This run uses the IHP SG13G2 PDK with a modified .lib file. The gates' delay, capacitance and power values were changed, so the results differ from those of the original IHP SG13G2. The other PDK files (.lef, .gds, wire RC) are unchanged.

--- src/rtl/conv_window_generator.sv ---
// Raster-scan 3x3 window generator: two line buffers plus a 3-column shift register.
// Emits one packed window per pixel at (r>=2, c>=2) through a single registered output stage.
module conv_window_generator #(
    parameter int unsigned IMG_W = 32,
    parameter int unsigned IMG_H = 32,
    parameter int unsigned PIX_W = 8
) (
    input  logic                     clk,
    input  logic                     rst_n,
    input  logic                     frame_start,
    input  logic                     pix_valid,
    output logic                     pix_ready,
    input  logic [PIX_W-1:0]         pix_data,
    output logic                     win_valid,
    input  logic                     win_ready,
    output logic [9*PIX_W-1:0]       win_data,
    output logic [$clog2(IMG_H)-1:0] win_row,
    output logic [$clog2(IMG_W)-1:0] win_col,
    output logic                     frame_done
);

    localparam int unsigned RW = $clog2(IMG_H);
    localparam int unsigned CW = $clog2(IMG_W);
    localparam int unsigned P  = PIX_W;

    localparam logic [CW-1:0] ColLast = CW'(IMG_W - 1);
    localparam logic [RW-1:0] RowLast = RW'(IMG_H - 1);

    typedef enum logic [1:0] {StIdle, StActive, StDrain} state_e;

    state_e state_q, state_d;
    logic   frame_done_d;

    logic [RW-1:0] row_q;
    logic [CW-1:0] col_q;

    // Line buffers: lb0 holds row r-1, lb1 holds row r-2 at the current column.
    logic [P-1:0] lb0_q [IMG_W];
    logic [P-1:0] lb1_q [IMG_W];

    // Older window columns, each packed {top, mid, bot}; sr0 is the leftmost.
    logic [3*P-1:0] sr0_q, sr1_q;
    logic [3*P-1:0] col_word;
    logic [9*P-1:0] win_next;

    logic out_free, accept, col_last, last_pix, in_window;

    assign out_free  = !win_valid || win_ready;
    assign pix_ready = (state_q == StActive) && out_free;
    assign accept    = pix_valid && pix_ready;
    assign col_last  = (col_q == ColLast);
    assign last_pix  = col_last && (row_q == RowLast);
    assign in_window = (row_q >= RW'(2)) && (col_q >= CW'(2));
    assign col_word  = {lb1_q[col_q], lb0_q[col_q], pix_data};

    // Top row first, left to right; bottom-right pixel in the LSBs.
    assign win_next = {sr0_q[3*P-1 -: P], sr1_q[3*P-1 -: P], col_word[3*P-1 -: P],
                       sr0_q[2*P-1 -: P], sr1_q[2*P-1 -: P], col_word[2*P-1 -: P],
                       sr0_q[P-1:0],      sr1_q[P-1:0],      col_word[P-1:0]};

    // Frame sequencing next-state and end-of-frame pulse.
    always_comb begin
        state_d      = state_q;
        frame_done_d = 1'b0;
        unique case (state_q)
            StIdle:   if (frame_start) state_d = StActive;
            StActive: if (accept && last_pix) state_d = StDrain;
            StDrain: begin
                if (out_free) begin
                    state_d      = StIdle;
                    frame_done_d = 1'b1;
                end
            end
            default:  state_d = StIdle;
        endcase
    end

    // State register and registered frame_done pulse.
    always_ff @(posedge clk or negedge rst_n) begin
        if (!rst_n) begin
            state_q    <= StIdle;
            frame_done <= 1'b0;
        end else begin
            state_q    <= state_d;
            frame_done <= frame_done_d;
        end
    end

    // Raster position of the next pixel to be accepted.
    always_ff @(posedge clk or negedge rst_n) begin
        if (!rst_n) begin
            row_q <= '0;
            col_q <= '0;
        end else if (state_q == StIdle && frame_start) begin
            row_q <= '0;
            col_q <= '0;
        end else if (accept) begin
            if (col_last) begin
                col_q <= '0;
                row_q <= last_pix ? '0 : row_q + RW'(1);
            end else begin
                col_q <= col_q + CW'(1);
            end
        end
    end

    // Line buffers and column shift register; never read before written within a frame.
    always_ff @(posedge clk) begin
        if (accept) begin
            lb1_q[col_q] <= lb0_q[col_q];
            lb0_q[col_q] <= pix_data;
            sr0_q        <= sr1_q;
            sr1_q        <= col_word;
        end
    end

    // Output stage: load on a windowing accept, hold while stalled, clear on consume.
    always_ff @(posedge clk or negedge rst_n) begin
        if (!rst_n) begin
            win_valid <= 1'b0;
            win_data  <= '0;
            win_row   <= '0;
            win_col   <= '0;
        end else if (accept) begin
            win_valid <= in_window;
            if (in_window) begin
                win_data <= win_next;
                win_row  <= row_q - RW'(2);
                win_col  <= col_q - CW'(2);
            end
        end else if (win_ready) begin
            win_valid <= 1'b0;
        end
    end

endmodule

--- config.mk ---
export PLATFORM = ihp-sg13g2
export DESIGN_NAME = conv_window_generator
export DESIGN_NICKNAME = d
export VERILOG_FILES = /design/src/rtl/conv_window_generator.sv
export SDC_FILE = /design/constraint.sdc
export NUM_CORES = 1
export LEC_CHECK = 0
export BUFFER_PORTS_ARGS = -buffer_cell sg13g2_buf_2
export CAP_MARGIN = 20
export CORE_MARGIN = 24
export CORE_UTILIZATION = 50
export CTS_BUF_LIST = sg13g2_buf_4 sg13g2_buf_8
export DETAILED_ROUTE_END_ITERATION = 7
export LIB_FILES = /design/modified/sg13g2_stdcell_typ_1p20V_25C.lib
export PLACE_DENSITY = 0.67
export SETUP_SLACK_MARGIN = 0.02
export SLEW_MARGIN = 20
export SYNTH_ARGS = -nofsm -noshare
export SYNTH_HDL_FRONTEND = slang
export SYNTH_SLANG_ARGS = --single-unit
--- constraint.sdc ---
create_clock -name clk -period 3.45 [get_ports clk]
set_clock_uncertainty 0.05 [all_clocks]
set_input_delay 0.345 -clock clk [delete_from_list [all_inputs] [get_ports clk]]
set_output_delay 0.345 -clock clk [all_outputs]
set_load 0.02 [all_outputs]
--- ihp-sg13g2_excerpts/config.mk ---
# Some lines of ihp-sg13g2/config.mk
# The design's config.mk overrides what is set with ?=.
export DONT_USE_CELLS += \
sg13g2_lgcp_1 \
sg13g2_sighold \
sg13g2_slgcp_1 \
sg13g2_dfrbp_2
export MIN_ROUTING_LAYER    ?= Metal2
export MAX_ROUTING_LAYER    ?= Metal5
--- ihp-sg13g2_excerpts/tech.lef ---
# Some lines of ihp-sg13g2/lef/sg13g2_tech.lef
LAYER Metal1
  TYPE ROUTING ;
  DIRECTION HORIZONTAL ;
  PITCH 0.42 ;
  WIDTH 0.16 ;
END Metal1
LAYER Metal2
  TYPE ROUTING ;
  DIRECTION VERTICAL ;
  PITCH 0.48 ;
  WIDTH 0.20 ;
END Metal2
LAYER Metal3
  TYPE ROUTING ;
  DIRECTION HORIZONTAL ;
  PITCH 0.42 ;
  WIDTH 0.20 ;
END Metal3
LAYER Metal4
  TYPE ROUTING ;
  DIRECTION VERTICAL ;
  PITCH 0.48 ;
  WIDTH 0.20 ;
END Metal4
LAYER Metal5
  TYPE ROUTING ;
  DIRECTION HORIZONTAL ;
  PITCH 0.42 ;
  WIDTH 0.20 ;
END Metal5
# Some lines of ihp-sg13g2/lef/sg13g2_stdcell.lef
SITE CoreSite
  CLASS CORE ;
  SIZE 0.48 BY 3.78 ;
END CoreSite
--- ihp-sg13g2_excerpts/setRC.tcl ---
# Some lines of ihp-sg13g2/setRC.tcl
# kohm/um and pF/um, for estimates until the routed wires are extracted.
set_layer_rc -layer Metal2 -resistance 2.53519E-03 -capacitance 1.69121E-04
set_layer_rc -layer Metal3 -resistance 1.54329E-03 -capacitance 1.82832E-04
set_layer_rc -layer Metal4 -resistance 6.31424E-04 -capacitance 1.66454E-04
set_layer_rc -layer Metal5 -resistance 6.84051E-04 -capacitance 8.57431E-05
set_wire_rc -signal -resistance 2.07259E-03 -capacitance 1.73072E-04
set_wire_rc -clock -resistance 2.48603E-03 -capacitance 1.44812E-04
--- ihp-sg13g2_excerpts/modified/cells.lib ---
/* modified .lib (not the original values) */
/* Excerpt of the modified library that the flow read. It holds, for a selection of cell families,
   the type with the most total area after synthesis (run 1). It also covers part of the worst setup
   path after layout (run 1). Some of that path's arcs have their delay table, with only the index
   points near the path's slews and loads. Of an arc's conditions, only those that set its delay on
   the path are kept. The other tables are samples, cut to their first index points. Everything else
   is left out. */
/* /design/modified/sg13g2_stdcell_typ_1p20V_25C.lib (modified) */
library (sg13g2_stdcell_typ_1p20V_25C) {
  delay_model : table_lookup;
  capacitive_load_unit (1,pf);
  leakage_power_unit : "1pW";
  time_unit : "1ns";
  voltage_unit : "1V";
  nom_voltage : 1.2;
  power_lut_template (POWER_7x7ds1) {
    variable_1 : input_transition_time;
    variable_2 : total_output_net_capacitance;
  }
  lu_table_template (TIMING_DELAY_7x7ds1) {
    variable_1 : input_net_transition;
    variable_2 : total_output_net_capacitance;
  }
  power_lut_template (passive_POWER_7x1ds1) {
    variable_1 : input_transition_time;
  }
  cell (sg13g2_a21oi_1) {
    area : 9.072;
    cell_leakage_power : 131.649;
    pin (Y) {
      direction : "output";
      function : "!((A1*A2)+B1)";
      max_capacitance : 0.3;
      timing () {
        related_pin : "B1";
        timing_sense : negative_unate;
        timing_type : combinational;
        when : "(A1 * !A2)";
        cell_rise (TIMING_DELAY_7x7ds1) {
          index_1 ("0.0186, 0.0966, 0.174");
          index_2 ("0.001, 0.0234");
          values ( \
            "0.0531022, 0.213458", \
            "0.085769, 0.255743", \
            "0.105675, 0.296068" \
          );
        }
      }
      internal_power () {
        related_pin : "B1";
        rise_power (POWER_7x7ds1) {
          index_1 ("0.0186, 0.0966, 0.174");
          index_2 ("0.001, 0.0234, 0.039");
          values ( \
            "0.00218273, 0.00261823, 0.00257806", \
            "0.00212488, 0.00237601, 0.00242276", \
            "0.00227476, 0.0023015, 0.00235942" \
          );
        }
      }
    }
    pin (A1) {
      direction : "input";
      capacitance : 0.00289336;
      rise_capacitance : 0.00286648;
      fall_capacitance : 0.00292024;
    }
    pin (A2) {
      direction : "input";
      capacitance : 0.00292751;
      rise_capacitance : 0.00297199;
      fall_capacitance : 0.00288303;
    }
    pin (B1) {
      direction : "input";
      capacitance : 0.00276316;
      rise_capacitance : 0.00283085;
      fall_capacitance : 0.00269548;
    }
  }
  cell (sg13g2_and2_1) {
    area : 9.072;
    cell_leakage_power : 172.013;
    pin (X) {
      direction : "output";
      function : "(A*B)";
      max_capacitance : 0.3;
      timing () {
        related_pin : "A";
        timing_sense : positive_unate;
        timing_type : combinational;
        cell_rise (TIMING_DELAY_7x7ds1) {
          index_1 ("0.0186, 0.0966, 0.174");
          index_2 ("0.001, 0.0234, 0.039");
          values ( \
            "0.0735902, 0.149941, 0.198451", \
            "0.109321, 0.186752, 0.235178", \
            "0.132768, 0.211116, 0.259793" \
          );
        }
      }
    }
    pin (A) {
      direction : "input";
      capacitance : 0.00325448;
      rise_capacitance : 0.00325679;
      fall_capacitance : 0.00325215;
    }
    pin (B) {
      direction : "input";
      capacitance : 0.00324623;
      rise_capacitance : 0.00331456;
      fall_capacitance : 0.00317791;
    }
  }
  cell (sg13g2_buf_2) {
    area : 9.072;
    pin (X) {
      direction : "output";
      function : "A";
      max_capacitance : 0.6;
      timing () {
        related_pin : "A";
        timing_sense : positive_unate;
        timing_type : combinational;
        cell_rise (TIMING_DELAY_7x7ds1) {
          index_1 ("0.0966, 0.174");
          index_2 ("0.001, 0.0468");
          values ( \
            "0.16364, 0.288265", \
            "0.206033, 0.333251" \
          );
        }
      }
    }
    pin (A) {
      direction : "input";
      capacitance : 0.00251449;
      rise_capacitance : 0.00255648;
      fall_capacitance : 0.0024725;
    }
  }
  cell (sg13g2_buf_4) {
    area : 14.5152;
    cell_leakage_power : 482.416;
    pin (X) {
      direction : "output";
      function : "A";
      max_capacitance : 1.2;
    }
    pin (A) {
      direction : "input";
      capacitance : 0.00355406;
      rise_capacitance : 0.00370483;
      fall_capacitance : 0.00340331;
    }
  }
  cell (sg13g2_dfrbpq_1) {
    area : 48.9888;
    cell_leakage_power : 709.617;
    pin (Q) {
      direction : "output";
      function : "IQ";
      max_capacitance : 0.3;
    }
    pin (CLK) {
      direction : "input";
      capacitance : 0.00279738;
      rise_capacitance : 0.00299904;
      fall_capacitance : 0.0025621;
      internal_power () {
        rise_power (passive_POWER_7x1ds1) {
          index_1 ("0.0186, 0.0966, 0.174");
          values ( \
            "0.010384, 0.0100209, 0.0100457" \
          );
        }
      }
    }
    pin (D) {
      direction : "input";
      capacitance : 0.00143382;
      rise_capacitance : 0.00142363;
      fall_capacitance : 0.00144402;
    }
    pin (RESET_B) {
      direction : "input";
      capacitance : 0.00513753;
      rise_capacitance : 0.00514756;
      fall_capacitance : 0.00512916;
    }
    ff (IQ,IQN) {
      clear : "RESET_B'";
      clocked_on : "CLK";
      next_state : "D";
    }
  }
  cell (sg13g2_dfrbpq_2) {
    area : 50.8032;
    pin (Q) {
      direction : "output";
      function : "IQ";
      max_capacitance : 0.6;
      timing () {
        related_pin : "CLK";
        timing_sense : non_unate;
        timing_type : rising_edge;
        cell_fall (TIMING_DELAY_7x7ds1) {
          index_1 ("0.0186, 0.0966, 0.174");
          index_2 ("0.001, 0.0468");
          values ( \
            "0.313576, 0.430838", \
            "0.384221, 0.501347", \
            "0.431813, 0.54893" \
          );
        }
      }
    }
    pin (CLK) {
      direction : "input";
      capacitance : 0.00280685;
      rise_capacitance : 0.00300886;
      fall_capacitance : 0.00257117;
    }
    pin (D) {
      direction : "input";
      capacitance : 0.00143751;
      rise_capacitance : 0.00142746;
      fall_capacitance : 0.00144757;
    }
    pin (RESET_B) {
      direction : "input";
      capacitance : 0.00518203;
      rise_capacitance : 0.00519249;
      fall_capacitance : 0.00517331;
    }
    ff (IQ,IQN) {
      clear : "RESET_B'";
      clocked_on : "CLK";
      next_state : "D";
    }
  }
  cell (sg13g2_inv_1) {
    area : 5.4432;
    cell_leakage_power : 122.226;
    pin (Y) {
      direction : "output";
      function : "!(A)";
      max_capacitance : 0.3;
      timing () {
        related_pin : "A";
        timing_sense : negative_unate;
        timing_type : combinational;
        cell_rise (TIMING_DELAY_7x7ds1) {
          index_1 ("0.0966, 0.174, 0.3294");
          index_2 ("0.001, 0.0234, 0.039");
          values ( \
            "0.0501901, 0.160498, 0.217151", \
            "0.0623187, 0.202898, 0.266159", \
            "0.077427, 0.26849, 0.348282" \
          );
        }
      }
    }
    pin (A) {
      direction : "input";
      capacitance : 0.00335492;
      rise_capacitance : 0.00341546;
      fall_capacitance : 0.00329438;
    }
  }
  cell (sg13g2_mux2_1) {
    area : 18.144;
    cell_leakage_power : 295.607;
    pin (X) {
      direction : "output";
      function : "(!S*A0)+(S*A1)";
      max_capacitance : 0.3;
      timing () {
        related_pin : "A0";
        timing_sense : positive_unate;
        timing_type : combinational;
        cell_rise (TIMING_DELAY_7x7ds1) {
          index_1 ("0.0186, 0.0966, 0.174");
          index_2 ("0.001, 0.0234, 0.039");
          values ( \
            "0.0785401, 0.148746, 0.192875", \
            "0.113845, 0.184382, 0.228606", \
            "0.13787, 0.209294, 0.253661" \
          );
        }
      }
      internal_power () {
        related_pin : "S";
        rise_power (POWER_7x7ds1) {
          index_1 ("0.0186, 0.0966, 0.174");
          index_2 ("0.001, 0.0234");
          values ( \
            "0.00744295, 0.00775504", \
            "0.00736805, 0.00766432", \
            "0.00734247, 0.00758068" \
          );
        }
      }
    }
    pin (A0) {
      direction : "input";
      capacitance : 0.00264152;
      rise_capacitance : 0.00268186;
      fall_capacitance : 0.00260118;
    }
    pin (A1) {
      direction : "input";
      capacitance : 0.00274038;
      rise_capacitance : 0.00278056;
      fall_capacitance : 0.0027002;
    }
    pin (S) {
      direction : "input";
      capacitance : 0.00479779;
      rise_capacitance : 0.00484176;
      fall_capacitance : 0.00475383;
    }
  }
  cell (sg13g2_nand3_1) {
    area : 9.072;
    cell_leakage_power : 122.059;
    pin (Y) {
      direction : "output";
      function : "!(A*B*C)";
      max_capacitance : 0.3;
    }
    pin (A) {
      direction : "input";
      capacitance : 0.00365731;
      rise_capacitance : 0.00370299;
      fall_capacitance : 0.00361163;
    }
    pin (B) {
      direction : "input";
      capacitance : 0.00382205;
      rise_capacitance : 0.00395594;
      fall_capacitance : 0.00368817;
    }
    pin (C) {
      direction : "input";
      capacitance : 0.00378355;
      rise_capacitance : 0.00393732;
      fall_capacitance : 0.00362977;
    }
  }
  cell (sg13g2_nand4_1) {
    area : 10.8864;
    pin (Y) {
      direction : "output";
      function : "!(A*B*C*D)";
      max_capacitance : 0.3;
      timing () {
        related_pin : "A";
        timing_sense : negative_unate;
        timing_type : combinational;
        cell_fall (TIMING_DELAY_7x7ds1) {
          index_1 ("0.0186, 0.0966");
          index_2 ("0.001, 0.0234");
          values ( \
            "0.106284, 0.439351", \
            "0.154908, 0.501272" \
          );
        }
      }
    }
    pin (A) {
      direction : "input";
      capacitance : 0.00364621;
      rise_capacitance : 0.00368614;
      fall_capacitance : 0.00360627;
    }
    pin (B) {
      direction : "input";
      capacitance : 0.00382313;
      rise_capacitance : 0.00394586;
      fall_capacitance : 0.00370039;
    }
    pin (C) {
      direction : "input";
      capacitance : 0.00384692;
      rise_capacitance : 0.00398579;
      fall_capacitance : 0.00370804;
    }
    pin (D) {
      direction : "input";
      capacitance : 0.00380916;
      rise_capacitance : 0.00396401;
      fall_capacitance : 0.00365432;
    }
  }
  cell (sg13g2_nor2_1) {
    area : 7.2576;
    cell_leakage_power : 82.9235;
    pin (Y) {
      direction : "output";
      function : "!(A+B)";
      max_capacitance : 0.3;
    }
    pin (A) {
      direction : "input";
      capacitance : 0.00352719;
      rise_capacitance : 0.00349413;
      fall_capacitance : 0.00356025;
    }
    pin (B) {
      direction : "input";
      capacitance : 0.00338611;
      rise_capacitance : 0.00347161;
      fall_capacitance : 0.00330059;
    }
  }
  cell (sg13g2_nor3_1) {
    area : 9.072;
    pin (Y) {
      direction : "output";
      function : "!(A+B+C)";
      max_capacitance : 0.3;
      timing () {
        related_pin : "B";
        timing_sense : negative_unate;
        timing_type : combinational;
        cell_rise (TIMING_DELAY_7x7ds1) {
          index_1 ("0.0186, 0.0966, 0.174");
          index_2 ("0.001, 0.0234, 0.039");
          values ( \
            "0.127679, 0.483595, 0.728403", \
            "0.172704, 0.53502, 0.780487", \
            "0.201237, 0.581988, 0.827599" \
          );
        }
      }
    }
    pin (A) {
      direction : "input";
      capacitance : 0.00349274;
      rise_capacitance : 0.00344535;
      fall_capacitance : 0.00354011;
    }
    pin (B) {
      direction : "input";
      capacitance : 0.00350582;
      rise_capacitance : 0.00349467;
      fall_capacitance : 0.00351698;
    }
    pin (C) {
      direction : "input";
      capacitance : 0.00336256;
      rise_capacitance : 0.00345237;
      fall_capacitance : 0.00327275;
    }
  }
  cell (sg13g2_o21ai_1) {
    area : 9.072;
    cell_leakage_power : 112.71;
    pin (Y) {
      direction : "output";
      function : "!((A1+A2)*B1)";
      max_capacitance : 0.3;
      timing () {
        related_pin : "A1";
        timing_sense : negative_unate;
        timing_type : combinational;
        cell_rise (TIMING_DELAY_7x7ds1) {
          index_1 ("0.0186, 0.0966");
          index_2 ("0.001, 0.0234");
          values ( \
            "0.0808782, 0.270589", \
            "0.115371, 0.309799" \
          );
        }
      }
    }
    pin (A1) {
      direction : "input";
      capacitance : 0.00367499;
      rise_capacitance : 0.00377596;
      fall_capacitance : 0.00357402;
    }
    pin (A2) {
      direction : "input";
      capacitance : 0.00364125;
      rise_capacitance : 0.00384502;
      fall_capacitance : 0.00343749;
    }
    pin (B1) {
      direction : "input";
      capacitance : 0.0034985;
      rise_capacitance : 0.00359659;
      fall_capacitance : 0.00340041;
    }
  }
  cell (sg13g2_or3_1) {
    area : 12.7008;
    cell_leakage_power : 146.308;
    pin (X) {
      direction : "output";
      function : "(A+B+C)";
      max_capacitance : 0.3;
      timing () {
        related_pin : "A";
        timing_sense : positive_unate;
        timing_type : combinational;
        cell_rise (TIMING_DELAY_7x7ds1) {
          index_1 ("0.0186, 0.0966, 0.174");
          index_2 ("0.001, 0.0234, 0.039");
          values ( \
            "0.111683, 0.228701, 0.304319", \
            "0.182415, 0.300115, 0.375664", \
            "0.230503, 0.350093, 0.425577" \
          );
        }
      }
    }
    pin (A) {
      direction : "input";
      capacitance : 0.00280177;
      rise_capacitance : 0.00281319;
      fall_capacitance : 0.00279035;
    }
    pin (B) {
      direction : "input";
      capacitance : 0.00272984;
      rise_capacitance : 0.00276953;
      fall_capacitance : 0.00269015;
    }
    pin (C) {
      direction : "input";
      capacitance : 0.00259533;
      rise_capacitance : 0.00269934;
      fall_capacitance : 0.00249132;
    }
  }
  cell (sg13g2_tiehi) {
    area : 7.2576;
    cell_leakage_power : 76.0666;
    pin (L_HI) {
      direction : "output";
      function : "1";
    }
  }
  cell (sg13g2_xnor2_1) {
    area : 14.5152;
    cell_leakage_power : 368.11;
    pin (Y) {
      direction : "output";
      function : "!(A^B)";
      max_capacitance : 0.3;
      timing () {
        related_pin : "A";
        timing_sense : non_unate;
        timing_type : combinational;
        cell_rise (TIMING_DELAY_7x7ds1) {
          index_1 ("0.0186, 0.0966");
          index_2 ("0.001, 0.0234, 0.039");
          values ( \
            "0.0592917, 0.203192, 0.301218", \
            "0.0893122, 0.238255, 0.336678" \
          );
        }
      }
    }
    pin (A) {
      direction : "input";
      capacitance : 0.00708346;
      rise_capacitance : 0.00712527;
      fall_capacitance : 0.00704164;
    }
    pin (B) {
      direction : "input";
      capacitance : 0.00641127;
      rise_capacitance : 0.00643811;
      fall_capacitance : 0.00638443;
    }
  }
}
The following results are with the modified .lib, not the original.
# Word level (Yosys, flattened, before mapping)
# Memories as Yosys holds them, arrays and structs flattened.
# Index checks and enable logic that the tools add are counted.
[word_totals] regBits=144 mem_bits_rw=512 input_bits=13 wordCells=57 mem_count=2
[memory_table] memory="lb0_q" depth=32 word_bits=8 read_ports=1 rd_clocked_by_memory_dff=0 write_ports=1 line_no="38" source="logic [P-1:0] lb0_q [IMG_W];"
[memory_table] memory="lb1_q" depth=32 word_bits=8 read_ports=1 rd_clocked_by_memory_dff=0 write_ports=1 line_no="39" source="logic [P-1:0] lb1_q [IMG_W];"
[op_classes] n_addsub=4 magnitude_cmp=2 eq_ne=7 n_mux=17 n_reduce_logical=15
[op_table] operator="2-to-1 mux 5 bit" n=7
[op_table] operator="adder 5 x 1 -> 5 bit, second input constant" n=2
[op_table] operator="equality test 5 bit, second input constant" n=2
[op_table] operator=">= comparator 5 x 2 -> 1 bit, second input constant" n=2
[op_table] operator="subtractor 5 x 2 -> 5 bit, second input constant" n=2
[op_table] operator="logical AND 1 bit" n=6
[op_table] operator="2-to-1 mux 1 bit" n=6
[op_table] operator="2-to-1 mux 2 bit" n=3
[op_table] operator="one-hot mux 2 bit (3 select lines)" n=1
[op_table] operator="nonzero test 2 bit" n=3
[op_table] operator="inequality test 2 bit, second input constant" n=2
[op_table] operator="AND reduction 2 bit" n=2
[op_table] operator="AND reduction 3 bit" n=1
[op_table] operator="equality test 2 x 1 -> 1 bit, second input constant" n=1
[op_table] operator="equality test 2 bit, second input constant" n=1
[op_table] operator="logical NOT 2 bit" n=1
[op_table] operator="inequality test 2 x 1 -> 1 bit, second input constant" n=1
[op_table] operator="logical NOT 1 bit" n=1
[op_table] operator="logical OR 1 bit" n=1

# Logic depth before layout (Yosys ltp)
# Gate-level depths: netlist (run 1).
[logic_depth] ltp_word=7 mapped_depth=12 depth_no_buf=5

# Worst setup path after synthesis (run 1)
# OpenSTA, ideal clock, no wires.
[synth_timing] path_kind="reg2reg" start="register col_q[0]" end="register win_data[48]" t_arrival_ns=2.397 slack_ns=0.738 path_stages_with_launch=11 n_path_buf=5 synth_period_minus_slack_ns=2.712 path_cell_list="dfrbpq_1 buf_8 buf_8 buf_4 buf_4 buf_4 mux2_1 nand2_1 nand4_1 nor4_1 o21ai_1"
[synth_between] elab_chain_len=3
[synth_rtl] item="start: declaration" line_no="35" source="logic [CW-1:0] col_q;"
[synth_rtl] item="start signal: assignment" line_no="102" source="col_q <= col_q + CW'(1);"
[synth_rtl] item=">= comparator 5 x 2 -> 1 bit" line_no="53" source="assign in_window = (row_q >= RW'(2)) && (col_q >= CW'(2));"
[synth_rtl] item="logical AND 1 bit" line_no="53"
[synth_rtl] item="AND reduction 2 bit (no source line)"
[synth_rtl] item="end signal: assignment" line_no="127" source="win_data <= win_next;"
[synth_rtl] item="end: declaration" line_no="16" source="output logic [9*PIX_W-1:0] win_data,"
# Parallel ways exist; a longest one is shown, timed or not.
# A chain may end at the register's enable or synchronous reset.

# Worst setup path after layout (run 1)
[layout_timing] start="register col_q[0]" end="memory lb1_q[26][4] (netlist name)"
[layout_between] elab_chain_len=1
[layout_rtl] item="memory (32 x 8 bit)"
[layout_rtl] item="end: declaration" line_no="39"
# Parallel ways exist; a longest one is shown, timed or not.

# Cells and area after synthesis (run 1), for the excerpt's cell types
[synth_cell_usage] cell_type="dfrbpq_1" n=656 area_um2=32136.7
[synth_cell_usage] cell_type="mux2_1" n=577 area_um2=10469.1
[synth_cell_usage] cell_type="a21oi_1" n=204 area_um2=1850.7
[synth_cell_usage] cell_type="nand3_1" n=200 area_um2=1814.4
[synth_cell_usage] cell_type="nor2_1" n=224 area_um2=1625.7
[synth_cell_usage] cell_type="buf_4" n=82 area_um2=1190.2
[synth_cell_usage] cell_type="buf_2" n=113 area_um2=1025.1
[synth_cell_usage] cell_type="o21ai_1" n=80 area_um2=725.8
[synth_cell_usage] cell_type="nand4_1" n=57 area_um2=620.5
[synth_cell_usage] cell_type="nor3_1" n=26 area_um2=235.9
[synth_cell_usage] cell_type="and2_1" n=12 area_um2=108.9
[synth_cell_usage] cell_type="inv_1" n=20 area_um2=108.9
[synth_cell_usage] cell_type="xnor2_1" n=6 area_um2=87.1
[synth_cell_usage] cell_type="or3_1" n=2 area_um2=25.4
[synth_cell_usage] cell_type="tiehi" n=1 area_um2=7.3
[synth_cell_usage] cell_type="other types (20)" n=312 area_um2=3619.1
[synth_cell_usage] cell_type="all cells" n=2572 area_um2=55650.6

# Cell delays on the worst setup path of the routed design (run 1)
# With extracted wires. A load is pins plus wire; the timer also models wire resistance, so a delay can differ from the table's value at that load.
[layout_path_start] path_kind="reg2reg" launch_clk_at_ns=0.7582
[layout_path_arcs] cell_type="dfrbpq_2" pins="CLK->Q" edges="rise->fall" input_wire_delay_ns=0.0000 in_slew_ns=0.0598 output_load_pF=0.0181 cell_delay_ns=0.3946
[layout_path_arcs] cell_type="buf_8" pins="A->X" edges="fall->fall" input_wire_delay_ns=0.0001 in_slew_ns=0.0759 output_load_pF=0.0752 cell_delay_ns=0.2026
[layout_path_arcs] cell_type="buf_2" pins="A->X" edges="fall->fall" input_wire_delay_ns=0.0002 in_slew_ns=0.0770 output_load_pF=0.0337 cell_delay_ns=0.2321
[layout_path_arcs] cell_type="inv_1" pins="A->Y" edges="fall->rise" input_wire_delay_ns=0.0004 in_slew_ns=0.1125 output_load_pF=0.0070 cell_delay_ns=0.0837
[layout_path_arcs] cell_type="nand4_1" pins="A->Y" edges="rise->fall" input_wire_delay_ns=0.0000 in_slew_ns=0.0652 output_load_pF=0.0052 cell_delay_ns=0.1992
[layout_path_arcs] cell_type="buf_2" pins="A->X" edges="fall->fall" input_wire_delay_ns=0.0000 in_slew_ns=0.2123 output_load_pF=0.0537 cell_delay_ns=0.3547
[layout_path_arcs] cell_type="buf_2" pins="A->X" edges="fall->fall" input_wire_delay_ns=0.0018 in_slew_ns=0.1636 output_load_pF=0.0448 cell_delay_ns=0.3138
[layout_path_arcs] cell_type="nor3_1" pins="B->Y" edges="fall->rise" input_wire_delay_ns=0.0008 in_slew_ns=0.1461 output_load_pF=0.0136 cell_delay_ns=0.4008
[layout_path_arcs] cell_type="buf_8" pins="A->X" edges="rise->rise" input_wire_delay_ns=0.0001 in_slew_ns=0.3965 output_load_pF=0.0923 cell_delay_ns=0.3559
[layout_path_arcs] cell_type="buf_2" pins="A->X" edges="rise->rise" input_wire_delay_ns=0.0059 in_slew_ns=0.1216 output_load_pF=0.0363 cell_delay_ns=0.2739
[layout_path_arcs] cell_type="nor2_1" pins="B->Y" edges="rise->fall" input_wire_delay_ns=0.0004 in_slew_ns=0.1476 output_load_pF=0.0052 cell_delay_ns=0.1212
[layout_path_arcs] cell_type="a21oi_1" pins="B1->Y" edges="fall->rise" input_wire_delay_ns=0.0000 in_slew_ns=0.0813 output_load_pF=0.0046 cell_delay_ns=0.1061
[layout_path_end] t_arrival_ns=3.8065 required_time_ns=3.9059 slack_ns=0.0994

The following results are with the modified .lib, not the original.
==> results.py, run 1 <==
metrics = {
    "cells_and_area": {
        "drive_above_1_share_pct": 13.4,
        "nets": 3560,
        "diodes": 0,
        "syn_to_final_growth_pct": 18.5,
        "n_fill_cell": 5404,
        "utilization_pct": 60.1,
    },
    "timing": {
        "relSlewSlack_pct": 67.2,
        "finalHoldViolCount": 0,
        "finalSetupViolCount": 0,
        "max_freq_mhz": 298,
        "slew_violations": 0,
        "min_period_over_period_pct": 97.1,
        "period_needed_ns": 3.35,
        "tightest_slew_ns": 0.822,
        "drv_fanout": 1,
        "fin_tns_setup_ns": 0,
        "rsz0062_at_grt": "yes",
        "worst_slack_ns": 0.0994,
    },
    "worst_setup_path": {
        "path_common_cell": "buf_2",
        "crit_required_ns": 3.91,
        "path_buf_inv": 7,
        "crit_family": "buffers and inverters",
        "critPathLaunchType": "flop",
        "cp_max_fo": 8,
        "crit_type": "reg -> reg",
        "worstPathCellList": "buf_8 -> buf_2 -> inv_1 -> nand4_1 -> buf_2 -> buf_2 -> nor3_1 -> buf_8 -> buf_2 -> nor2_1 -> a21oi_1",
        "cp_slowest_cell": "nor3_1",
        "worstSetupStartpoint": "col_q[0]",
        "crit_path_end_kind": "flop",
        "slowest_delay_ns": 0.40,
        "timing.rr.start": "col_q[0]",
        "cp_data_arrival_time_ns": 3.81,
    },
    "placed_design": {
        "post-place-ws_ns": -0.185,
        "place_congestion": 0.519,
        "place_hpwl_mm": 91.9,
        "portBuffers": 97,
    },
    "detailed_routing": {
        "drtIter0Drc": 1076,
        "wl_metal2_mm": 58.3,
        "wl_metal4_mm": 3.83,
        "routed_wl_mm": 118,
        "wl_metal3_mm": 56.1,
        "vias": 21600,
        "post_drt_via_cell_ratio": 6.07,
        "firstDrtPassIters": 5,
        "wl_per_cell_um": 33.3,
        "drc": 0,
        "ant_nets": 0,
    },
    "floorplan": {
        "dieArea_mm2": 0.146,
        "taps": 0,
        "io_pins": 98,
        "die_h_um": 382,
        "initial_core_util_pct": 50.7,
        "die_w_um": 382,
        "coreArea_mm2": 0.110,
        "row_count": 87,
    },
    "synthesis": {
        "yosysMostFrequentCell": "dfrbpq_1",
        "yosysSeqAreaShare_pct": 57.7,
        "syn_area_per_cell_um2": 21.6,
        "synth_area_mm2": 0.0557,
        "synth_ff_type": "dfrbpq_1",
        "synth_largest_area_cell": "dfrbpq_1",
        "ys_top_cells_by_count": "dfrbpq_1 (656), mux2_1 (577), nor2_1 (224)",
        "synthDistinctLibCells": 35,
        "synth_area_leaders": "dfrbpq_1 (58%), mux2_1 (19%), a21oi_1 (3.3%)",
        "synth_top_area_share_pct": 57.7,
        "yosysWarnings": 1,
        "netlist_instances": 2572,
        "synth-seq-cells": 656,
    },
    "clocking": {
        "clock_latency_ns": 0.76,
        "cts_buffers": 99,
        "cts.sinks": 656,
        "htreeDepth": 4,
        "cts_root_buf": "buf_8",
        "clock_tree.buffer_depth": 3,
        "tritoncts": "done",
        "clk_pin_slew_ns": 0.06,
    },
    "run_status": {
        "violations": "max-fanout violations",
        "outcome": "finished with violations",
    },
    "flow_run": {
        "maxCapViolCount": 0,
    },
    "hold_path": {
        "hold_class": "in -> async",
    },
    "pwr": {
        "leakagePower_uw": 4.20,
        "power.density_mw_per_mm2": 420,
        "finalPower_uw": 27700,
        "ir_worst_vdd_uv": 8610,
    },
    "global_route": {
        "grtUsageTotal_pct": 10.4,
        "grt_pass1_vias": 22400,
        "grt-ovfl-total": 0,
        "grt_max_degree": 17,
        "grt_pass1_wl_mm": 174,
        "antenna_found_initial": 0,
    },
}
[placed cells by master (no fill, tap or decap), types with 3 or more instances in the layout]
| cell type | count |
|---|---|
| nand3b_1 | 5 |
| mux2_1 | 577 |
| buf_4 | 10 |
| nor3_1 | 20 |
| xor2_1 | 6 |
| tiehi | 560 |
| o21ai_1 | 80 |
| a21oi_1 | 204 |
| and2_1 | 12 |
| nor2b_1 | 11 |
| nand2b_1 | 6 |
| nor4_2 | 14 |
| inv_1 | 20 |
| nor2_2 | 3 |
| buf_16 | 4 |
| xnor2_1 | 6 |
| buf_2 | 207 |
| dlygate4sd3_1 | 8 |
| nand3_1 | 200 |
| dfrbpq_2 | 5 |
| nand2_1 | 124 |
| nor4_1 | 5 |
| nor3_2 | 7 |
| buf_1 | 266 |
| dfrbpq_1 | 651 |
| buf_8 | 223 |
| nor2b_2 | 3 |
| mux4_1 | 15 |
| a22oi_1 | 17 |
| nand4_1 | 57 |
| nor2_1 | 222 |
[cells by family (layout without fill, tap and decap cells)]
kind of cell / count (synthesis) / in the layout / synth area share [%]
xor gates and xnor gates: 12 / 12 / 0.313
AOI/OAI and AO/OA: 304 / 304 / 5.03
DFF: 656 / 656 / 57.7
and+or+nand+nor: 697 / 697 / 10.6
other: 1 / 560 / 0.0130
muxes: 592 / 592 / 19.8
buffers and inverters: 310 / 738 / 6.41
[layer usage]
layer	track usage, %	up-vias	share of wire, %
Metal1	-	10900	-
Metal2	24.0	10100	49
Metal3	17.8	567	47
Metal4	0.131	12	3.2
Metal5	0	-	0.15
[through the flow]
step / std cells / area, µm² / hold slack [ns]
3_3_place_gp: 3426 / 62700 / 0.445
4_1_cts: 3548 / 65600 / 0.0423
3_5_place_dp: 3426 / 62700 / 0.447
6_report: 3559 / 66000 / 0.0989
5_1_grt: 3559 / 66000 / 0.00721
2_1_floorplan: 3131 / 59700 / 0.431
[area by class of cell]
cell class	count	area (µm²)	area share (%)
clock buffer	113	2670	4.04
inverter	20	109	0.165
multi-input combinational	1605	20100	30.5
sequential	656	32100	48.7
tie	560	4060	6.16
timing repair buffer	605	6860	10.4
[what timing repair did]
item	in CTS	in global routing
hold buffers	8	0
gates cloned	0	0
endpoints found under the hold margin	28	0
resized for setup	17	48
setup buffers	1	11
pin swaps	4	14
setup endpoints to repair	106	257
[flip-flops by register name, summed over array words and instances, names as in the netlist, 5 cells and up]
name / cells
lb1_q: 256
col_q: 5
lb0_q: 256
win_col: 5
win_data: 72
row_q: 5
sr1_q: 24
sr0_q: 24
win_row: 5
[path summary, 6_finish.rpt]
path	to	slack [ns]	cells past startpoint
max in group asynchronous	win_data[46]	2.06	3
min in group clk	state_q[1]	0.11	3
min	row_q[3]	0.1	1
min reg2reg	win_data[21]	0.47	1
max	lb1_q[26][4]	0.1	11
max reg2reg	lb1_q[26][4]	0.1	11
[power by group]
part | switching [µW] | total [µW] | internal, µW
Combinational | 4910 | 8910 | 4000
Sequential | 1110 | 14900 | 13800
Clock | 1890 | 3900 | 2000
Total | 7920 | 27700 | 19800
Note: power is estimated with default switching activity, not from simulation.
==> run 2, diff against run 1 <==
- RECOVER_POWER: not set -> 100
The following results are with the modified .lib, not the original.
==> run 2 against run 1 <==
  * The flow still finishes with violations (max-fanout violations)
  * Worst hold slack better by 0.022 ns
  * Worst setup slack better by 0.013 ns
  * Clock-buffer cell count stayed put
  * Critical endpoint unchanged
==> results.py, run 2 (synthesis gave the netlist of run 1 again) <==
metrics = {
    "hold_path": {
        "min_from": "win_ready",
        "hold_class": "in -> reg",
        "hold_depth": 3,
        "hold_end": "state_q[1]",
    },
    "worst_setup_path": {
        "cp_max_fo": 8,
        "rrSetupSlack_ns": 0.11,
        "r2r-end": "lb1_q[26][4]",
        "critPathLaunchType": "flop",
        "path_common_cell": "buf_2",
        "cp_slowest_cell": "nor3_1",
        "crit_required_ns": 3.90,
        "crit_type": "reg -> reg",
        "worstPathCellList": "buf_8 -> buf_2 -> inv_1 -> nand4_1 -> buf_2 -> buf_2 -> nor3_1 -> buf_8 -> buf_2 -> nor2_1 -> a21oi_1",
        "slowest_delay_ns": 0.40,
        "crit_family": "buffers and inverters",
        "timing.rr.start": "col_q[0]",
        "cp_data_arrival_time_ns": 3.79,
        "path_buf_inv": 7,
        "ff2ff_path_depth": 11,
        "crit_path_end_kind": "flop",
    },
    "cells_and_area": {
        "diodes": 0,
        "drive_above_1_share_pct": 10.9,
        "final_common_cell": "dfrbpq_1",
        "syn_to_final_growth_pct": 18.2,
        "fin_cells": 3559,
        "mostFrequentLayoutCells": "dfrbpq_1 (651), mux2_1 (577), tiehi (560), buf_1 (355)",
        "nets": 3560,
        "reg_top3": "lb0_q: 256 flops, lb1_q: 256 flops, win_data: 72 flops",
        "n_fill_cell": 5451,
    },
    "placed_design": {
        "post-place-ws_ns": -0.185,
        "place_hpwl_mm": 91.9,
        "post-place-cells": 3426,
        "portBuffers": 97,
        "place_congestion": 0.519,
    },
    "clocking": {
        "htreeDepth": 4,
        "clk_pin_slew_ns": 0.06,
        "clock_latency_ns": 0.76,
        "cts_buffers": 99,
        "tritoncts": "done",
        "clock_tree.buffer_depth": 3,
        "cts_root_buf": "buf_8",
        "cts.sinks": 656,
    },
    "global_route": {
        "grt-ovfl-total": 0,
        "grt_max_degree": 17,
        "grtUsageTotal_pct": 10.4,
        "grt_pass1_vias": 22400,
        "grt_pass1_wl_mm": 174,
        "antenna_found_initial": 0,
    },
    "floorplan": {
        "row_count": 87,
        "dieArea_mm2": 0.146,
        "io_pins": 98,
        "coreArea_mm2": 0.110,
        "initial_core_util_pct": 50.7,
        "taps": 0,
        "die_h_um": 382,
        "die_w_um": 382,
    },
    "pwr": {
        "finalPower_uw": 27600,
        "power.density_mw_per_mm2": 419,
        "ir_worst_vdd_uv": 8630,
        "leakagePower_uw": 4.20,
    },
    "detailed_routing": {
        "vias": 21700,
        "wl_metal3_mm": 56.1,
        "ant_nets": 0,
        "drc": 0,
        "wl_per_cell_um": 33.2,
        "routed_wl_mm": 118,
        "wl_metal4_mm": 4.33,
        "drtIter0Drc": 1160,
        "post_drt_via_cell_ratio": 6.10,
        "firstDrtPassIters": 5,
        "wl_metal2_mm": 57.6,
    },
    "timing": {
        "finalSetupViolCount": 0,
        "tightest_slew_ns": 0.775,
        "max_freq_mhz": 300,
        "worst_slack_ns": 0.112,
        "drv_fanout": 1,
        "rsz0062_at_grt": "yes",
        "min_period_over_period_pct": 96.8,
        "finalHoldViolCount": 0,
        "slew_violations": 0,
        "period_needed_ns": 3.34,
        "relSlewSlack_pct": 69.1,
    },
    "run_status": {
        "outcome": "finished with violations",
        "violations": "max-fanout violations",
    },
    "flow_run": {
        "maxCapViolCount": 0,
    },
}
[run 2: changes by cell type in the layout (fill, tap and decap cells not counted)]
cell   previous run  this run
buf_8           223       222
buf_1           266       355
buf_2           207       119
[run 2: how the worst max path moves through the flow]
stage                         endpoint  cells after the start       start  slack [ns]
after detailed placement  win_data[49]                     10    col_q[0]       -0.18
after floorplan           win_data[48]                     10    col_q[0]        0.74
after global routing      lb1_q[26][4]                      9  state_q[0]        -0.1
after CTS                 win_data[49]                     11    col_q[0]        0.02
final                     lb1_q[26][4]                     11    col_q[0]        0.11
after global placement    lb1_q[24][0]                     10    col_q[0]       -0.14
[run 2: per-layer routing]
layer   GRT usage, %  share of wire (%)
Metal3          17.8                 47
Metal5             0              0.085
Metal4         0.131                3.7
Metal2          24.0                 49
[run 2: what timing repair did]
action	in CTS	in global routing
endpoints found under the setup margin	106	257
hold buffers	8	0
pin swaps	4	14
setup buffers	1	11
gates resized for setup	17	48
hold endpoints to repair	28	0
[run 2: area by class of cell]
| class | instances | area [µm²] | share of cell area (%) |
|---|---|---|---|
| Sequential cell | 656 | 32100 | 48.9 |
| Multi-Input combinational cell | 1605 | 20100 | 30.6 |
| Timing Repair Buffer | 605 | 6680 | 10.2 |
| Tie cell | 560 | 4060 | 6.18 |
| Clock buffer | 113 | 2670 | 4.05 |
| Inverter | 20 | 109 | 0.165 |
[run 2: worst reg2reg max path: cells and delay by family (launching register included)]
kind,cells,stage delay (ns)
buffers and inverters,7,1.82
AND/OR/NAND/NOR,3,0.71
AO/OA/AOI/OAI,1,0.11
flip-flops,1,0.39
[run 2: per-stage QoR]
stage                     cell area, µm²  utilization, %  hold slack [ns]  TNS [ns]
after floorplan                    59700               -            0.431         0
final                              65800            60.0            0.121         0
after global routing               65800            60.0           0.0611    -0.871
after CTS                          65600            59.8           0.0423         0
after detailed placement           62700            57.1            0.447     -6.30
after global placement             62700            57.1            0.445     -5.42
[run 2: where the power goes]
| group | switching (µW) | internal, µW |
|---|---|---|
| combinational | 4910 | 3930 |
| sequential | 1100 | 13800 |
| clock | 1890 | 2000 |
| total | 7900 | 19700 |
==> run 3, diff against run 2 <==
- PLACE_DENSITY: 0.67 -> 0.73
The following results are with the modified .lib, not the original.
==> run 3 against run 2 <==
  * The flow still finishes with violations (max-fanout violations)
  * Via count rose by 1.2%
  * Non-clock buffer count rose by 24
  * Worst setup slack got worse by 0.10 ns
  * Highest routed layer unchanged
  * Critical endpoint is now win_data[49]
  * Routed wire length rose by 0.28%
  * Global-route usage fell by 0.058 points
  * Largest power group unchanged
==> results.py, run 3 (synthesis gave the netlist of run 1 again) <==
metrics = {
    "worst_setup_path": {
        "critPathLaunchType": "flop",
        "crit_path_end_kind": "flop",
        "rrSetupSlack_ns": 0.01,
        "timing.rr.start": "col_q[4]",
        "crit_required_ns": 3.89,
        "r2r-end": "win_data[49]",
        "ff2ff_path_depth": 9,
        "crit_type": "reg -> reg",
        "cp_data_arrival_time_ns": 3.88,
        "cp_max_fo": 8,
    },
    "pwr": {
        "p_seq_share_pct": 53.2,
        "p_int_uw": 20000,
        "switching_share_pct": 28.8,
        "p_switching_uw": 8060,
        "pwr-share-comb_pct": 32.9,
        "ir_worst_vdd_uv": 4570,
        "finalPower_uw": 28000,
        "leakagePower_uw": 4.16,
        "power.density_mw_per_mm2": 417,
        "pwr-share-clk_pct": 13.9,
    },
    "global_route": {
        "grt-ovfl-total": 0,
        "grt_pass1_wl_mm": 176,
        "grt_pass1_vias": 22800,
        "grt_use_metal4_pct": 0.390,
        "antenna_found_initial": 0,
        "grt_max_degree": 17,
        "gr-usage-metal3_pct": 16.9,
        "grtUsageTotal_pct": 10.3,
        "grt_use_metal2_pct": 24.7,
        "grt-busiest-layer": "Metal2",
    },
    "floorplan": {
        "coreArea_mm2": 0.110,
        "die_h_um": 382,
        "io_pins": 98,
        "row_count": 87,
        "initial_core_util_pct": 50.7,
        "dieArea_mm2": 0.146,
        "taps": 0,
        "die_w_um": 382,
    },
    "detailed_routing": {
        "vias": 22000,
        "wl_per_cell_um": 33.1,
        "post_drt_via_cell_ratio": 6.13,
        "firstDrtPassIters": 5,
        "routed_wl_mm": 118,
        "drtIter0Drc": 1276,
        "ant_nets": 0,
        "drc": 0,
    },
    "cells_and_area": {
        "drive_above_1_share_pct": 12.3,
        "multiInputGateArea_mm2": 0.0201,
        "final_common_cell": "dfrbpq_1",
        "register_area_mm2": 0.0321,
        "nets": 3584,
        "mostFrequentLayoutCells": "dfrbpq_1 (651), mux2_1 (576), tiehi (560), buf_1 (324), buf_8 (253)",
        "syn_to_final_growth_pct": 20.7,
        "fin_cells": 3583,
        "utilization_pct": 61.2,
        "reg_top3": "lb0_q: 256 flops, lb1_q: 256 flops, win_data: 72 flops",
        "diodes": 0,
        "n_fill_cell": 5321,
    },
    "clocking": {
        "clk_pin_slew_ns": 0.07,
        "cts.sinks": 656,
        "clock_latency_ns": 0.72,
        "cts_buffers": 99,
        "clock_tree.buffer_depth": 3,
        "tritoncts": "done",
        "htreeDepth": 4,
        "cts_root_buf": "buf_8",
    },
    "hold_path": {
        "hold_end": "lb0_q[26][6]",
        "hold_class": "in -> reg",
        "hold_depth": 2,
        "min_from": "pix_data[6]",
    },
    "timing": {
        "slew_violations": 0,
        "period_needed_ns": 3.44,
        "max_freq_mhz": 291,
        "rsz0062_at_grt": "yes",
        "finalHoldViolCount": 0,
        "min_period_over_period_pct": 99.7,
        "finalSetupViolCount": 0,
        "relSlewSlack_pct": 73.3,
        "worst_slack_ns": 0.00959,
        "tightest_slew_ns": 0.668,
        "drv_fanout": 1,
        "hold_ws_ns": 0.0711,
    },
    "placed_design": {
        "portBuffers": 97,
        "place_hpwl_mm": 92.8,
        "post-place-ws_ns": -0.501,
        "post-place-cells": 3433,
        "place_congestion": 0.525,
    },
    "flow_run": {
        "maxCapViolCount": 0,
    },
    "run_status": {
        "outcome": "finished with violations",
        "violations": "max-fanout violations",
    },
}
-- run 3: cell types whose count changed in the layout (fill, tap and decap cells not counted), sizes merged --
cell,change
buf,+24
-- run 3: layout make-up --
cell class              count  area share (%)
flip-flops and latches    656            47.9
multi-input cells        1605            29.9
repair buffers            629            12.1
tie cells                 560            6.05
clock buffers             113            3.97
inverters                  20           0.162
-- run 3: worst max-delay path, cell delays in order, from the launching register on --
cell      delay (ns)
dfrbpq_2        0.46
nor2b_2         0.28
buf_8           0.24
buf_8           0.19
buf_2           0.23
nand3_1         0.25
nand4_1         0.57
nor4_2          0.50
buf_2           0.33
o21ai_1         0.09
-- run 3: routing by layer --
| layer | vias up | wire length, µm |
|---|---|---|
| Metal1 | 11000 | - |
| Metal2 | 10300 | 60200 |
| Metal3 | 613 | 53700 |
| Metal4 | 11 | 4460 |
| Metal5 | - | 83 |
-- run 3: how the worst max path moves through the flow --
stage                  start           end  slack [ns]  cells after the start
floorplan           col_q[0]  win_data[48]        0.74                     10
global placement    col_q[1]     sr1_q[16]       -0.52                      9
detailed placement  col_q[0]  win_data[53]       -0.50                     10
CTS                 col_q[3]  lb1_q[17][2]       -0.03                     10
global route        col_q[0]  win_data[53]       -0.05                     10
finish              col_q[4]  win_data[49]        0.01                      9
-- run 3: power groups by stage --
stage          clock (µW)  sequential (µW)  combinational, µW
2_1_floorplan           0            14800               5230
3_3_place_gp            0            14900               8600
3_5_place_dp            0            15100               8790
4_1_cts              3900            14900               9000
5_1_grt              4150            15100               9910
6_report             3900            14900               9220
-- run 3: what timing repair did --
action / 4_1_cts / 5_1_grt
endpoints found under the hold margin: 25 / 0
endpoints found under the setup margin: 206 / 230
gates resized for setup: 37 / 53
setup buffers: 4 / 25
pin swaps: 8 / 24
hold buffers: 8 / 0
-- run 3: through the flow --
| stage | setup TNS [ns] | area, µm² |
|---|---|---|
| 2_1_floorplan | 0 | 59700 |
| 3_3_place_gp | -7.28 | 63800 |
| 3_5_place_dp | -16.90 | 63800 |
| 4_1_cts | -0.126 | 66800 |
| 5_1_grt | -0.195 | 67200 |
| 6_report | 0 | 67200 |
